### config.mk
export PLATFORM = ihp-sg13g2
export DESIGN_NAME = nt_update_scheduler_flat
export DESIGN_NICKNAME = d
export VERILOG_FILES = /design/src/rtl/nt_pkg.sv /design/src/rtl/nt_update_scheduler_if.sv /design/src/rtl/nt_sched_channel.sv /design/src/rtl/nt_update_scheduler.sv /design/src/flat_wrapper.sv
export SDC_FILE = /design/constraint.sdc
export NUM_CORES = 1
export LEC_CHECK = 0
export BUFFER_PORTS_ARGS = -buffer_cell sg13g2_buf_2
export CELL_PAD_IN_SITES_DETAIL_PLACEMENT = 1
export CELL_PAD_IN_SITES_GLOBAL_PLACEMENT = 2
export CORE_MARGIN = 30
export CORE_UTILIZATION = 41
export CTS_CLUSTER_DIAMETER = 200
export CTS_CLUSTER_SIZE = 5
export DETAILED_ROUTE_END_ITERATION = 10
export PLACE_DENSITY = 0.89
export SETUP_SLACK_MARGIN = 0.1
export SYNTH_ARGS = -nofsm -noshare
export SYNTH_HDL_FRONTEND = slang
export SYNTH_SLANG_ARGS = --single-unit
### constraint.sdc
create_clock -name clk -period 3.3 [get_ports clk]
set_input_delay 0.66 -clock clk [delete_from_list [all_inputs] [get_ports clk]]
set_output_delay 0.66 -clock clk [all_outputs]
set_load 0.01 [all_outputs]
### src/rtl/nt_pkg.sv
// rtl/nt_pkg.sv - shared channel indices and request bundle for the update scheduler
package nt_pkg;

   localparam int NT_N_CH = 4;

   localparam int NT_CH_DOPAMINE       = 0;
   localparam int NT_CH_SEROTONIN      = 1;
   localparam int NT_CH_NOREPINEPHRINE = 2;
   localparam int NT_CH_CORTISOL       = 3;

   typedef struct packed {
      logic inc;
      logic dec;
      logic fast;
      logic setval;
   } nt_req_t;

endpackage

### src/rtl/nt_update_scheduler_if.sv
// rtl/nt_update_scheduler_if.sv - request/pulse bundle between regulators and the scheduler
interface nt_update_scheduler_if #(
   parameter int N_CH = 4
);
   localparam int SW = $clog2(N_CH);

   logic [N_CH-1:0] req_inc;
   logic [N_CH-1:0] req_dec;
   logic [N_CH-1:0] req_fast;
   logic [N_CH-1:0] req_setval;
   logic [N_CH-1:0] inc;
   logic [N_CH-1:0] dec;
   logic [N_CH-1:0] fast;
   logic [N_CH-1:0] setval;
   logic [SW-1:0]   slot;

   modport master (
      output req_inc, req_dec, req_fast, req_setval,
      input  inc, dec, fast, setval, slot
   );

   modport slave (
      input  req_inc, req_dec, req_fast, req_setval,
      output inc, dec, fast, setval, slot
   );

endinterface

### src/rtl/nt_sched_channel.sv
// rtl/nt_sched_channel.sv - sticky pending flags, idle decay and resolution for one channel
module nt_sched_channel
   import nt_pkg::*;
#(
   parameter int DECAY_SLOTS = 8
) (
   input  logic    clk,
   input  logic    rst,
   input  logic    serve,
   input  nt_req_t req,
   output nt_req_t pulse
);
   localparam int IW = (DECAY_SLOTS > 0) ? $clog2(DECAY_SLOTS + 1) : 1;
   localparam logic [IW-1:0] IDLE_LAST = (DECAY_SLOTS > 0) ? IW'(DECAY_SLOTS - 1) : '0;

   nt_req_t       pend;
   nt_req_t       eff;
   nt_req_t       pulse_n;
   logic [IW-1:0] idle;
   logic [IW-1:0] idle_n;

   // Requests arriving in the serve cycle itself are folded in here.
   assign eff = pend | req;

   always_comb begin
      pulse_n = '0;
      idle_n  = idle;
      if (eff.setval) begin
         pulse_n.setval = 1'b1;
         idle_n         = '0;
      end else if (eff.inc && eff.dec) begin
         idle_n = '0;
      end else if (eff.inc) begin
         pulse_n.inc  = 1'b1;
         pulse_n.fast = eff.fast;
         idle_n       = '0;
      end else if (eff.dec) begin
         pulse_n.dec  = 1'b1;
         pulse_n.fast = eff.fast;
         idle_n       = '0;
      end else if ((DECAY_SLOTS > 0) && (idle == IDLE_LAST)) begin
         pulse_n.dec = 1'b1;
         idle_n      = '0;
      end else begin
         idle_n = idle + IW'(1);
      end
   end

   always_ff @(posedge clk) begin
      if (rst) begin
         pend  <= '0;
         idle  <= '0;
         pulse <= '0;
      end else begin
         pulse <= serve ? pulse_n : '0;
         if (serve) begin
            pend <= '0;
            idle <= idle_n;
         end else begin
            pend <= eff;
         end
      end
   end

endmodule

### src/rtl/nt_update_scheduler.sv
// rtl/nt_update_scheduler.sv - prescaled round-robin release of neurotransmitter level updates
module nt_update_scheduler
   import nt_pkg::*;
#(
   parameter int N_CH        = NT_N_CH,
   parameter int TICK_DIV    = 16,
   parameter int DECAY_SLOTS = 8
) (
   input  logic                  clk,
   input  logic                  rst,
   input  logic                  en,
   nt_update_scheduler_if.slave  bus
);
   localparam int CW = $clog2(TICK_DIV);
   localparam int SW = $clog2(N_CH);
   localparam logic [CW-1:0] CNT_MAX  = CW'(TICK_DIV - 1);
   localparam logic [SW-1:0] SLOT_MAX = SW'(N_CH - 1);

   logic [CW-1:0]   cnt;
   logic [SW-1:0]   slot_q;
   logic            tick;
   nt_req_t         pulse [N_CH];
   logic [N_CH-1:0] inc_v, dec_v, fast_v, setval_v;

   assign tick = en && (cnt == CNT_MAX);

   always_ff @(posedge clk) begin
      if (rst) begin
         cnt    <= '0;
         slot_q <= '0;
      end else if (en) begin
         cnt <= tick ? '0 : cnt + CW'(1);
         if (tick) begin
            slot_q <= (slot_q == SLOT_MAX) ? '0 : slot_q + SW'(1);
         end
      end
   end

   for (genvar gi = 0; gi < N_CH; gi++) begin : g_ch
      nt_req_t req_g;
      logic    serve_g;

      assign req_g   = {bus.req_inc[gi], bus.req_dec[gi], bus.req_fast[gi], bus.req_setval[gi]};
      assign serve_g = tick && (slot_q == SW'(gi));

      nt_sched_channel #(
         .DECAY_SLOTS (DECAY_SLOTS)
      ) u_ch (
         .clk   (clk),
         .rst   (rst),
         .serve (serve_g),
         .req   (req_g),
         .pulse (pulse[gi])
      );
   end

   always_comb begin
      inc_v    = '0;
      dec_v    = '0;
      fast_v   = '0;
      setval_v = '0;
      for (int i = 0; i < N_CH; i++) begin
         inc_v[i]    = pulse[i].inc;
         dec_v[i]    = pulse[i].dec;
         fast_v[i]   = pulse[i].fast;
         setval_v[i] = pulse[i].setval;
      end
   end

   assign bus.inc    = inc_v;
   assign bus.dec    = dec_v;
   assign bus.fast   = fast_v;
   assign bus.setval = setval_v;
   assign bus.slot   = slot_q;

endmodule
### src/flat_wrapper.sv
// flat-port wrapper written by rule: the top's interface ports become plain ports
module nt_update_scheduler_flat import nt_pkg::*;
#(
   parameter int N_CH        = NT_N_CH,
   parameter int TICK_DIV    = 16,
   parameter int DECAY_SLOTS = 8
)
  (clk, rst, en, bus_req_inc, bus_req_dec, bus_req_fast, bus_req_setval, bus_inc, bus_dec, bus_fast, bus_setval, bus_slot);
  nt_update_scheduler_if #(.N_CH(N_CH)) bus_i ();
  input  logic clk;
  input  logic rst;
  input  logic en;
  input wire logic [$bits(bus_i.req_inc)-1:0] bus_req_inc;
  input wire logic [$bits(bus_i.req_dec)-1:0] bus_req_dec;
  input wire logic [$bits(bus_i.req_fast)-1:0] bus_req_fast;
  input wire logic [$bits(bus_i.req_setval)-1:0] bus_req_setval;
  output wire logic [$bits(bus_i.inc)-1:0] bus_inc;
  output wire logic [$bits(bus_i.dec)-1:0] bus_dec;
  output wire logic [$bits(bus_i.fast)-1:0] bus_fast;
  output wire logic [$bits(bus_i.setval)-1:0] bus_setval;
  output wire logic [$bits(bus_i.slot)-1:0] bus_slot;
  assign bus_i.req_inc = bus_req_inc;
  assign bus_i.req_dec = bus_req_dec;
  assign bus_i.req_fast = bus_req_fast;
  assign bus_i.req_setval = bus_req_setval;
  assign bus_inc = bus_i.inc;
  assign bus_dec = bus_i.dec;
  assign bus_fast = bus_i.fast;
  assign bus_setval = bus_i.setval;
  assign bus_slot = bus_i.slot;
  nt_update_scheduler #(.N_CH(N_CH), .TICK_DIV(TICK_DIV), .DECAY_SLOTS(DECAY_SLOTS)) u_core (.clk(clk), .rst(rst), .en(en), .bus(bus_i));
endmodule
==> results of run 1 <==
area by class of cell:
cell class,instances,area (sq um)
Clock inverter,2,10.9
Clock buffer,9,131
Tie cell,54,392
Fill cell,699,5250
Multi-Input combinational cell,163,1530
Inverter,11,59.9
Timing Repair Buffer,42,370
Sequential cell,54,2650
layer usage:
metal	track usage	up-vias	part of all wire
Metal1	-	998	-
Metal2	0.120	770	0.60
Metal3	0.0598	14	0.40
Metal4	0	0	0.0069
Metal5	0	-	0
final timing paths:
path | to | cells past startpoint | startpoint
max | u_core.g_ch[0].u_ch.idle[1] | 5 | en
min | u_core.g_ch[1].u_ch.pulse[3] | 1 | u_core.g_ch[1].u_ch.pend[2]
max reg2reg | u_core.g_ch[0].u_ch.idle[1] | 4 | u_core.cnt[1]
min reg2reg | u_core.g_ch[1].u_ch.pulse[3] | 1 | u_core.g_ch[1].u_ch.pend[2]
logic make-up (layout without fill, tap and decap cells):
family / Yosys count / after routing
AO/OA/AOI/OAI: 25 / 25
buffers and inverters: 17 / 64
AND/OR/NAND/NOR: 129 / 129
XOR/XNOR: 8 / 8
other: 1 / 54
multiplexers: 1 / 1
flip-flops: 54 / 54
metrics by stage:
stage               hold WS [ns]  area (sq um)  power [W]
floorplan                  0.238          4680   0.000941
global placement           0.244          5000   0.000956
detailed placement         0.249          5000   0.000957
CTS                        0.263          5140    0.00120
global route               0.282          5140    0.00123
finish                     0.263          5140    0.00118
registers in the layout (all words and copies together), names as in the netlist:
signal / count
u_core.bus.slot: 2
u_core.cnt: 4
u_core.g_ch.u_ch.idle: 16
u_core.g_ch.u_ch.pend: 16
u_core.g_ch.u_ch.pulse: 16
synthesized netlist by cell type (all sizes together), types with 3 or more instances:
master,number,area share
inv,11,0.014
or2,4,0.0097
nor3,22,0.046
o21ai,13,0.027
nor2b,3,0.0063
a21oi,9,0.019
nand3,20,0.042
nand4,4,0.010
dfrbpq,54,0.62
and4,3,0.010
nor4,7,0.020
nor2,40,0.068
buf,6,0.012
nand2,14,0.024
a22oi,3,0.0076
nand3b,5,0.015
xnor2,6,0.020
where the power goes:
| group | switching [W] | total (W) | internal (W) |
|---|---|---|---|
| sequential | 0.00000445 | 0.000901 | 0.000897 |
| clock | 0.000135 | 0.000238 | 0.000102 |
| combinational | 0.0000291 | 0.0000447 | 0.0000156 |
| total | 0.000169 | 0.00118 | 0.00101 |
cell usage in the layout (no fill, tap or decap), drive strengths merged, types with 4 or more instances in the layout:
cell type,instances
dfrbpq,54
tiehi,54
buf,51
nor2,40
nor3,22
nand3,20
nand2,14
inv,13
o21ai,13
a21oi,9
nor4,7
xnor2,6
nand3b,5
nand4,4
or2,4
critical path, stage by stage:
cell and delay (ns):
buf_2 0.08, nand4_1 0.34, nor4_2 0.39, nand4_1 0.18, a21oi_1 0.09
==> results by group, run 1 <==
Critical path
  – Worst setup SP type: input pin
  – Worst Setup End Kind: flip-flop
  – Reg2Reg Setup Slack: roughly 1.9 ns
  – Worst Path Required: 3.41 ns
  – CP Data Arrival Time: roughly 1.8 ns
  – Crit-path max FO: 7
  – Critical path class: input pin to flip-flop

Clock tree
  – CTS Buffer Depth: 2
  – CTS tree: built
  – H-Tree Depth: 3
  – TritonCTS Sinks: 54
  – Setup Buffers After CTS: 0
  – CTS Buf Count: 9
  – Clk Latency, worst-skew pair: about 0.24 ns
  – Post_cts resized: 0
  – Clock slew at reported path FFs: 0.05 ns
  – Root Driver: buf_4
  – Hold buffers post-CTS: 0

Floorplanning
  – Chip width: between 150 and 200 um
  – Core area: about 10,000 sq um
  – Die Y: ~160 um
  – FP Rows: 27
  – Boundary Pins: 37
  – Tap Cells: 0
  – Starting Density: 0.414
  – DIE AREA: 26,400 sq um

Global routing
  – Grt total ovfl: 0
  – Initial antenna violation count: 0
  – Global-route wire length before repair: roughly 12 mm
  – Largest net degree at the start of global routing: 9
  – Vias in the first global route: 1,939
  – Overall Global Routing Usage: 0.0432

Synth
  – XOR/XNOR share of the synthesized area: 0.0270
  – Simple-gate share of the synthesized area: 0.271
  – Post-Syn Area: 4290 sq um
  – Top_reg_cell synth: dfrbpq_1
  – Avg Cell Area, Syn: ~18 sq um
  – #FFs+latches synth: 54
  – Mux share of post-synthesis cell area: 0.00422
  – Register area share after synthesis: 0.616
  – Main combinational cell family by area after synthesis: simple AND/OR/NAND/NOR gates
  – Compound-Gate Fraction of Synth Area: 0.0541
  – Syn. warnings: 1
  – Syn Inst Count: approximately 240
  – Count of different cell masters after synthesis: 29

Routing
  – # DRC: 0
  – Antenna Nets Post-Route: 0
  – Wirelength, routed: approximately 7.7 mm
  – Wire length per cell: about 23 um
  – Routed Metal3 length: approximately 3.1 mm
  – Total number of vias: 1,782
  – DRT Pass-1 Iters: 4
  – Metal2 WL: around 4.6 mm
  – DR vias/cell: approximately 5.3
  – Metal4 Wirelength: 53 um
  – Detailed Route Iter0 Violations: between 90 and 100

Pwr
  – VDD IR-drop max: between 1500 and 2000 uV
  – PwrDens: 230 nW/um^2
  – Leakage: 320 nW

Timing
  – Least-Margin Pin Slew: just over 0.4 ns
  – # setup viols final: 0
  – Final worst slack: ~1.7 ns
  – Final setup TNS: 0 ns
  – Worst relative slew slack: 0.838
  – Max Transition Viols Final: 0
  – Clk_skew: 0.00466 ns
  – RSZ-0062 raised after global routing: no
  – Final worst path period share: 0.495
  – Minimum clock period: between 1.5 and 2 ns
  – Fmax: 0.613 GHz
  – Final Hold Violating Endpoints: 0
  – Max-fanout violation count: 0

Cells and area
  – Area Overhead vs Synth: 19.6%
  – Ant diodes: 0
  – Layout Nets: 354
  – Final core occ: 0.495
  – Layout cell share with drive strength beyond 1: 0.149
  – Final non-filler cell total: ~340

Placement
  – Placed Cells: around 320
  – Dpl hpwl: between 6 and 7 mm
  – Port buffer count: 36
  – Placement Setup Slack: between 1 and 1.5 ns
  – Routability cong.: a little over 0.5

Job
  – Total of max-cap violations: 0

Outcome
  – Status: finished clean

Hold path
  – Hold Crit Class: flip-flop to flip-flop
Power figures use the tool's default switching activity.
==> run 2: changes to the inputs <==
Settings changed: ABC_AREA set to 1, CORE_UTILIZATION 41 to 37, PLACE_DENSITY 0.89 to 0.83.
Clock period 3.3 ns to 1.55 ns, I/O delays scaled along.
==> run 2 against run 1 <==
Net effect: cell count up 6.0%; register-to-register slack worse by 1.4 ns; utilization down 4.2 points; worst hold slack worse by 0.0060 ns; clock power up 110%; clock skew about the same; first-iteration DRC count down 57%; sequential share of layout area up 0.33 points; routed wire length down 9.1%; via count down 3.0%; synthesized cell count up 7.7%; global-route usage down 0.80 points; critical path type is now flip-flop to flip-flop.
==> results by group, run 2 <==
Floorplanning
  – DIE AREA: 27,900 sq um (+5.9%)
  – Core area: 11,300 sq um (+8.6%)
  – Starting Density: 0.376 (-0.0377)
  – Die Y: 167 um (+2.9%)
  – Chip width: 167 um (+2.9%)
  – Boundary Pins: 37 (unchanged)
  – FP Rows: 28 (+3.7%)
  – Tap Cells: 0 (unchanged)

Global routing
  – Grt total ovfl: 0 (unchanged)
  – Overall Global Routing Usage: 0.0352 (-0.00801)
  – Largest net degree at the start of global routing: 9 (unchanged)
  – Initial antenna violation count: 0 (unchanged)
  – Global-route wire length before repair: 11.3 mm (-9.7%)
  – Vias in the first global route: 1,905 (-1.8%)

Critical path
  – Worst Path Required: 1.65 ns (-1.76 ns)
  – Worst path buffer plus inverter count: 0 (-1)
  – Worst setup SP type: flip-flop
  – CP Data Arrival Time: 1.18 ns (-0.57 ns)
  – Crit-path max FO: 7 (unchanged)
  – Crit path largest cell delay: 0.24 ns (-0.15 ns)
  – Worst Setup End Kind: flip-flop
  – Critical path class: flip-flop to flip-flop
  – Worst path slowest cell: nand3_1
  – Delay-heaviest family, CP: simple AND/OR/NAND/NOR gates
  – Critical-path cell list: nand2_2, nor2b_2, nand3_1, nor2_2, nand2_1, o21ai_1

Clock tree
  – H-Tree Depth: 3 (unchanged)
  – CTS Buf Count: 9 (unchanged)
  – Hold buffers post-CTS: 0 (unchanged)
  – CTS Buffer Depth: 2 (unchanged)
  – Root Driver: buf_4
  – Post_cts resized: 0 (unchanged)
  – CTS tree: built
  – Setup Buffers After CTS: 0 (unchanged)
  – Clock slew at reported path FFs: 0.05 ns (about the same)
  – TritonCTS Sinks: 54 (unchanged)
  – Clk Latency, worst-skew pair: 0.23 ns (about the same)

Cells and area
  – Commonest non-fill, non-tap cell in the layout: nor2_1
  – Ant diodes: 0 (unchanged)
  – Area Overhead vs Synth: 20.5%
  – Fillers: 806 (+15%)
  – Layout Nets: 374 (+5.6%)
  – Area occupied by multi-input gates: 1450 sq um (-5.5%)
  – Sequential cell area: 2650 sq um (unchanged)
  – Top flop regs: u_core.g_ch.u_ch.idle x16, u_core.g_ch.u_ch.pend x16, u_core.g_ch.u_ch.pulse x16
  – Layout cell share with drive strength beyond 1: 0.144 (-0.00559)
  – Final non-filler cell total: 355 (+6.0%)
  – Most frequent cells in the layout: 56 x nor2_1, 54 x dfrbpq_1, 54 x tiehi
  – Final design area excluding fillers: 5110 sq um (-0.64%)

Pwr
  – Leakage: 368 nW (+15%)
  – Comb pwr share: 0.039 (about the same)
  – VDD IR-drop max: 3420 uV (+110%)
  – Clk pwr share: 0.201 (about the same)
  – Total power: 0.00251 W (+110%)
  – Sw Pwr: 0.000356 W (+110%)
  – Seq pwr share: 0.761 (about the same)
  – Sw Share: 0.141 (-0.00113)
  – Pint: 0.00216 W (+110%)
  – PwrDens: 493 nW/um^2 (+110%)

Routing
  – Routed Metal3 length: 3.04 mm (-0.69%)
  – Total number of vias: 1,729 (-3.0%)
  – Wirelength, routed: 7.01 mm (-9.1%)
  – Detailed Route Iter0 Violations: 41 (-57%)
  – # DRC: 0 (unchanged)
  – DRT Pass-1 Iters: 4 (unchanged)
  – Antenna Nets Post-Route: 0 (unchanged)
  – DR vias/cell: 4.87 (-8.4%)
  – Wire length per cell: 19.7 um (-14%)
  – Metal4 Wirelength: 55 um (+3.8%)
  – Metal2 WL: 3.92 mm (-15%)

Timing
  – RSZ-0062 raised after global routing: no
  – Final Hold Violating Endpoints: 0 (unchanged)
  – Final setup TNS: 0 ns (unchanged)
  – Minimum clock period: 1.09 ns
  – Least-Margin Pin Slew: 0.251 ns (-0.156 ns)
  – Max Transition Viols Final: 0 (unchanged)
  – Fmax: around 0.9 GHz
  – Clk_skew: 0.00440 ns (-0.000263 ns)
  – # setup viols final: 0 (unchanged)
  – Final worst path period share: 0.701
  – Worst relative slew slack: 0.900 (+0.0620)
  – Max-fanout violation count: 0 (unchanged)

Synth
  – Count leader, synth: nor2_1
  – Simple-gate share of the synthesized area: 0.274 (+0.00273)
  – XOR/XNOR share of the synthesized area: 0.0103 (-0.0168)
  – Avg Cell Area, Syn: 16.8 sq um (-8.3%)
  – Syn Inst Count: 253 (+7.7%)
  – Compound-Gate Fraction of Synth Area: 0.0574 (+0.00331)
  – Synth area leader: dfrbpq_1
  – Register area share after synthesis: 0.624 (+0.00816)
  – Main combinational cell family by area after synthesis: simple AND/OR/NAND/NOR gates
  – Post-synth top cells: 56 x nor2_1, 54 x dfrbpq_1, 36 x nand2_1, 23 x inv_1, 19 x nor3_1
  – Ranking of synthesized cells by area: dfrbpq_1 62%, nor2_1 9.6%, nand2_1 6.2%
  – Syn. warnings: 1 (unchanged)
  – Post-Syn Area: 4240 sq um (-1.3%)
  – Mux share of post-synthesis cell area: 0 (-0.00422)
  – Synth top area share: 0.624 (+0.00816)
  – Count of different cell masters after synthesis: 21 (-28%)
  – #FFs+latches synth: 54 (unchanged)
  – Top_reg_cell synth: dfrbpq_1

Placement
  – Placed Cells: 344 (+6.2%)
  – Routability cong.: 0.496 (-3.8%)
  – Dpl hpwl: 5.65 mm (-8.6%)
  – DP Area: 4960 sq um (-0.65%)
  – Port buffer count: 36 (unchanged)

Job
  – Total of max-cap violations: 0 (unchanged)

Hold path
  – Hold Crit Class: input pin to flip-flop

Outcome
  – Status: finished clean
## run 2: cell types whose count changed in the layout (fill, tap and decap cells not counted), sizes merged, moves of 7 or more
cell and delta:
nand2b +7, inv +12, nand2 +25, nor4 -7, nor2 +17, nand3 -8
## run 2: worst paths after layout
path / slack (ns) / cells after the start / startpoint / endpoint
setup / recovery: 0.46 / 6 / u_core.cnt[0] / u_core.g_ch[0].u_ch.idle[0]
hold / removal: 0.26 / 2 / rst / u_core.g_ch[3].u_ch.pulse[0]
setup reg to reg: 0.46 / 6 / u_core.cnt[0] / u_core.g_ch[0].u_ch.idle[0]
hold reg to reg: 0.28 / 2 / u_core.g_ch[2].u_ch.idle[3] / u_core.g_ch[2].u_ch.idle[3]
## run 2: kinds of logic (layout without fill, tap and decap cells)
group | count (synthesis) | after routing
AOI/OAI and AO/OA | 26 | 26
buffers and inverters | 25 | 74
xor gates and xnor gates | 3 | 3
DFF | 54 | 54
other | 1 | 54
and+or+nand+nor | 144 | 144
## run 2: power groups by stage
stage | combinational, W | sequential, W | clock, W
after detailed placement | 0.0000975 | 0.00194 | 0
final | 0.0000975 | 0.00191 | 0.000505
after global placement | 0.0000965 | 0.00194 | 0
after CTS | 0.0000979 | 0.00191 | 0.000534
after global routing | 0.000114 | 0.00191 | 0.000579
after floorplan | 0.0000647 | 0.00194 | 0
## run 2: per-stage QoR
stage | hold slack (ns) | util | setup slack [ns]
floorplan | 0.249 | - | 0.561
global placement | 0.264 | 0.440 | 0.304
detailed placement | 0.268 | 0.440 | 0.290
CTS | 0.252 | 0.453 | 0.450
global route | 0.245 | 0.453 | 0.323
finish | 0.257 | 0.453 | 0.464
## run 2: cell type report
class | count | share of cell area
Multi-Input combinational cell | 173 | 0.283
Sequential cell | 54 | 0.518
Tie cell | 54 | 0.0768
Clock inverter | 2 | 0.00213
Timing Repair Buffer | 40 | 0.0697
Inverter | 23 | 0.0245
Clock buffer | 9 | 0.0256
## run 2: metal layers
metal | track usage | up-vias | part of all wire
Metal5 | 0 | - | 0
Metal4 | 0 | 0 | 0.0078
Metal3 | 0.0561 | 10 | 0.43
Metal2 | 0.0883 | 724 | 0.56
Metal1 | - | 995 | -
==> run 3: changes to the inputs <==
Clock period 1.55 ns to 1.1 ns, I/O delays scaled along.
==> run 3 against run 2 <==
Net effect: flip-flop and latch count unchanged; clock power up 42%; combinational power up 65%; sequential power up 41%; critical endpoint is now u_core.bus.slot[1]; largest power group unchanged; largest cell class unchanged; utilization up 2.8 points; cell area up 6.2%; clock-buffer cell count unchanged; register-to-register slack worse by 0.35 ns.
==> results by group, run 3 (same netlist as run 2, synthesis figures left out) <==
Hold path
  – Min-delay src: rst
  – Hold Crit Class: input pin to flip-flop

Floorplanning
  – DIE AREA: 27,900 sq um (unchanged)
  – Boundary Pins: 37 (unchanged)
  – Starting Density: 0.376 (unchanged)
  – Die Y: 167 um (unchanged)
  – Core area: 11,300 sq um (unchanged)
  – Tap Cells: 0 (unchanged)
  – FP Rows: 28 (unchanged)
  – Chip width: 167 um (unchanged)

Cells and area
  – Layout cell share with drive strength beyond 1: 0.198 (+0.0548)
  – Ant diodes: 0 (unchanged)
  – Layout Nets: 402 (+7.5%)
  – Most frequent cells in the layout: 54 x tiehi, 53 x nor2_1, 50 x dfrbpq_1
  – Top flop regs: u_core.g_ch.u_ch.idle x16, u_core.g_ch.u_ch.pend x16, u_core.g_ch.u_ch.pulse x16
  – Commonest non-fill, non-tap cell in the layout: tiehi
  – Fillers: 813 (+0.87%)
  – Area Overhead vs Synth: 28.0%

Timing
  – Max-fanout violation count: 0 (unchanged)
  – RSZ-0062 raised after global routing: yes
  – Hold Slack: 0.159 ns (-0.0986 ns)
  – Max Transition Viols Final: 0 (unchanged)
  – Final Hold Violating Endpoints: 0 (unchanged)
  – Final setup TNS: 0 ns (unchanged)
  – Clk_skew: 0.00325 ns (-0.00115 ns)
  – Worst relative slew slack: 0.929 (+0.0289)
  – Minimum clock period: 0.986 ns (-0.0998 ns)
  – Fmax: 1.01 GHz (+10%)
  – # setup viols final: 0 (unchanged)
  – Final worst path period share: 0.897 (+0.196)
  – Least-Margin Pin Slew: 0.178 ns (-0.0726 ns)

Routing
  – # DRC: 0 (unchanged)
  – DRT Pass-1 Iters: 4 (unchanged)
  – Wire length per cell: 19.8 um (about the same)
  – Detailed Route Iter0 Violations: 31 (-24%)
  – Antenna Nets Post-Route: 0 (unchanged)
  – DR vias/cell: 4.77 (-2.1%)
  – Wirelength, routed: 7.57 mm (+7.9%)
  – Total number of vias: 1,827 (+5.7%)

Global routing
  – Overall Global Routing Usage: 0.0375 (+0.00226)
  – Global-route wire length before repair: 11.9 mm (+5.4%)
  – Grt total ovfl: 0 (unchanged)
  – Largest net degree at the start of global routing: 9 (unchanged)
  – Vias in the first global route: 1,962 (+3.0%)
  – Initial antenna violation count: 0 (unchanged)

Critical path
  – Worst setup SP type: flip-flop
  – Crit path from: u_core.cnt[1]
  – Delay-heaviest family, CP: simple AND/OR/NAND/NOR gates
  – Reg2Reg Setup Slack: 0.11 ns (-0.35 ns)
  – Critical-path cell list: nand3_1, buf_1, nor3_2, nand2_2, buf_1, o21ai_1
  – Crit-path max FO: 7 (unchanged)
  – Worst path most repeated cell: buf_1
  – Worst Setup EP: u_core.bus.slot[1]
  – Worst Path Required: 1.22 ns (-0.43 ns)
  – Worst path buffer plus inverter count: 2 (+2)
  – R2R Path Start: u_core.cnt[1]
  – CP Data Arrival Time: 1.10 ns (-0.08 ns)
  – Worst Setup End Kind: flip-flop
  – Reg2Reg Depth: 6 (unchanged)
  – Crit path largest cell delay: 0.20 ns (-0.04 ns)
  – FF-to-FF End: u_core.bus.slot[1]
  – Critical path class: flip-flop to flip-flop
  – Critical Path Stages: 6 (unchanged)
  – Worst path slowest cell: dfrbpq_2

Clock tree
  – CTS Buf Count: 9 (unchanged)
  – Clk Latency, worst-skew pair: 0.24 ns (about the same)
  – CTS tree: built
  – H-Tree Depth: 3 (unchanged)
  – Hold buffers post-CTS: 0 (unchanged)
  – Root Driver: buf_4
  – TritonCTS Sinks: 54 (unchanged)
  – Clock slew at reported path FFs: 0.05 ns (about the same)
  – CTS Buffer Depth: 2 (unchanged)

Placement
  – Routability cong.: 0.496 (about the same)
  – Dpl hpwl: 5.96 mm (+5.6%)
  – Port buffer count: 36 (unchanged)

Pwr
  – PwrDens: 659 nW/um^2 (+34%)
  – VDD IR-drop max: 4330 uV (+27%)
  – Leakage: 348 nW (-5.3%)

Job
  – Total of max-cap violations: 0 (unchanged)

Outcome
  – Status: finished clean
[run 3: what timing repair did]
item                                    4_1_cts  5_1_grt
pin swaps                                     3       12
endpoints found under the hold margin         0        0
endpoints found under the setup margin       12       37
gates cloned                                  0        0
gates resized for setup                       2       20
setup buffers                                 0       11
[run 3: worst min path at each step]
stage	endpoint	depth (start not counted)
3_5_place_dp	u_core.g_ch[2].u_ch.idle[3]	2
6_report	u_core.g_ch[3].u_ch.pulse[0]	2
2_1_floorplan	u_core.g_ch[2].u_ch.idle[3]	2
5_1_grt	u_core.g_ch[3].u_ch.pulse[0]	2
4_1_cts	u_core.g_ch[3].u_ch.pulse[0]	2
3_3_place_gp	u_core.g_ch[2].u_ch.idle[3]	2
[run 3: through the flow]
stage | instances | setup slack (ns) | util | power, W | instance area [sq um]
after floorplan | 306 | 0.201 | - | 0.00282 | 4620
after CTS | 372 | 0.0837 | 0.466 | 0.00360 | 5260
after detailed placement | 361 | 0.0290 | 0.453 | 0.00289 | 5110
after global routing | 383 | 0.0426 | 0.481 | 0.00369 | 5420
final | 383 | 0.114 | 0.481 | 0.00357 | 5420
after global placement | 361 | 0.0385 | 0.453 | 0.00288 | 5110
[run 3: worst register-to-register path, delay by kind of cell (launching register included)]
kind | cells | stage delay (ns)
simple gates | 3 | 0.42
flops | 1 | 0.20
buf+inv | 2 | 0.21
compound gates | 1 | 0.03
[run 3: power by group]
| group | switching, W | internal, W | total [W] |
|---|---|---|---|
| clock network | 0.000408 | 0.000307 | 0.000715 |
| registers | 0.00000813 | 0.00269 | 0.00270 |
| logic | 0.0000991 | 0.0000620 | 0.000161 |
[run 3: metal layers]
metal	global-route usage	vias up	routed length (um)
Metal1	-	1054	-
Metal2	0.0973	769	4410
Metal3	0.0571	4	3140
Metal4	0	0	16
Metal5	0	-	0
[run 3: area by class of cell]
cell class / count / area (sq um) / share of cell area
flip-flops and latches: 54 / 2650 / 0.489
multi-input cells: 173 / 1510 / 0.278
repair buffers: 68 / 601 / 0.111
tie cells: 54 / 392 / 0.0723
clock buffers: 9 / 131 / 0.0241
inverters: 23 / 127 / 0.0234
clock inverters: 2 / 10.9 / 0.00201
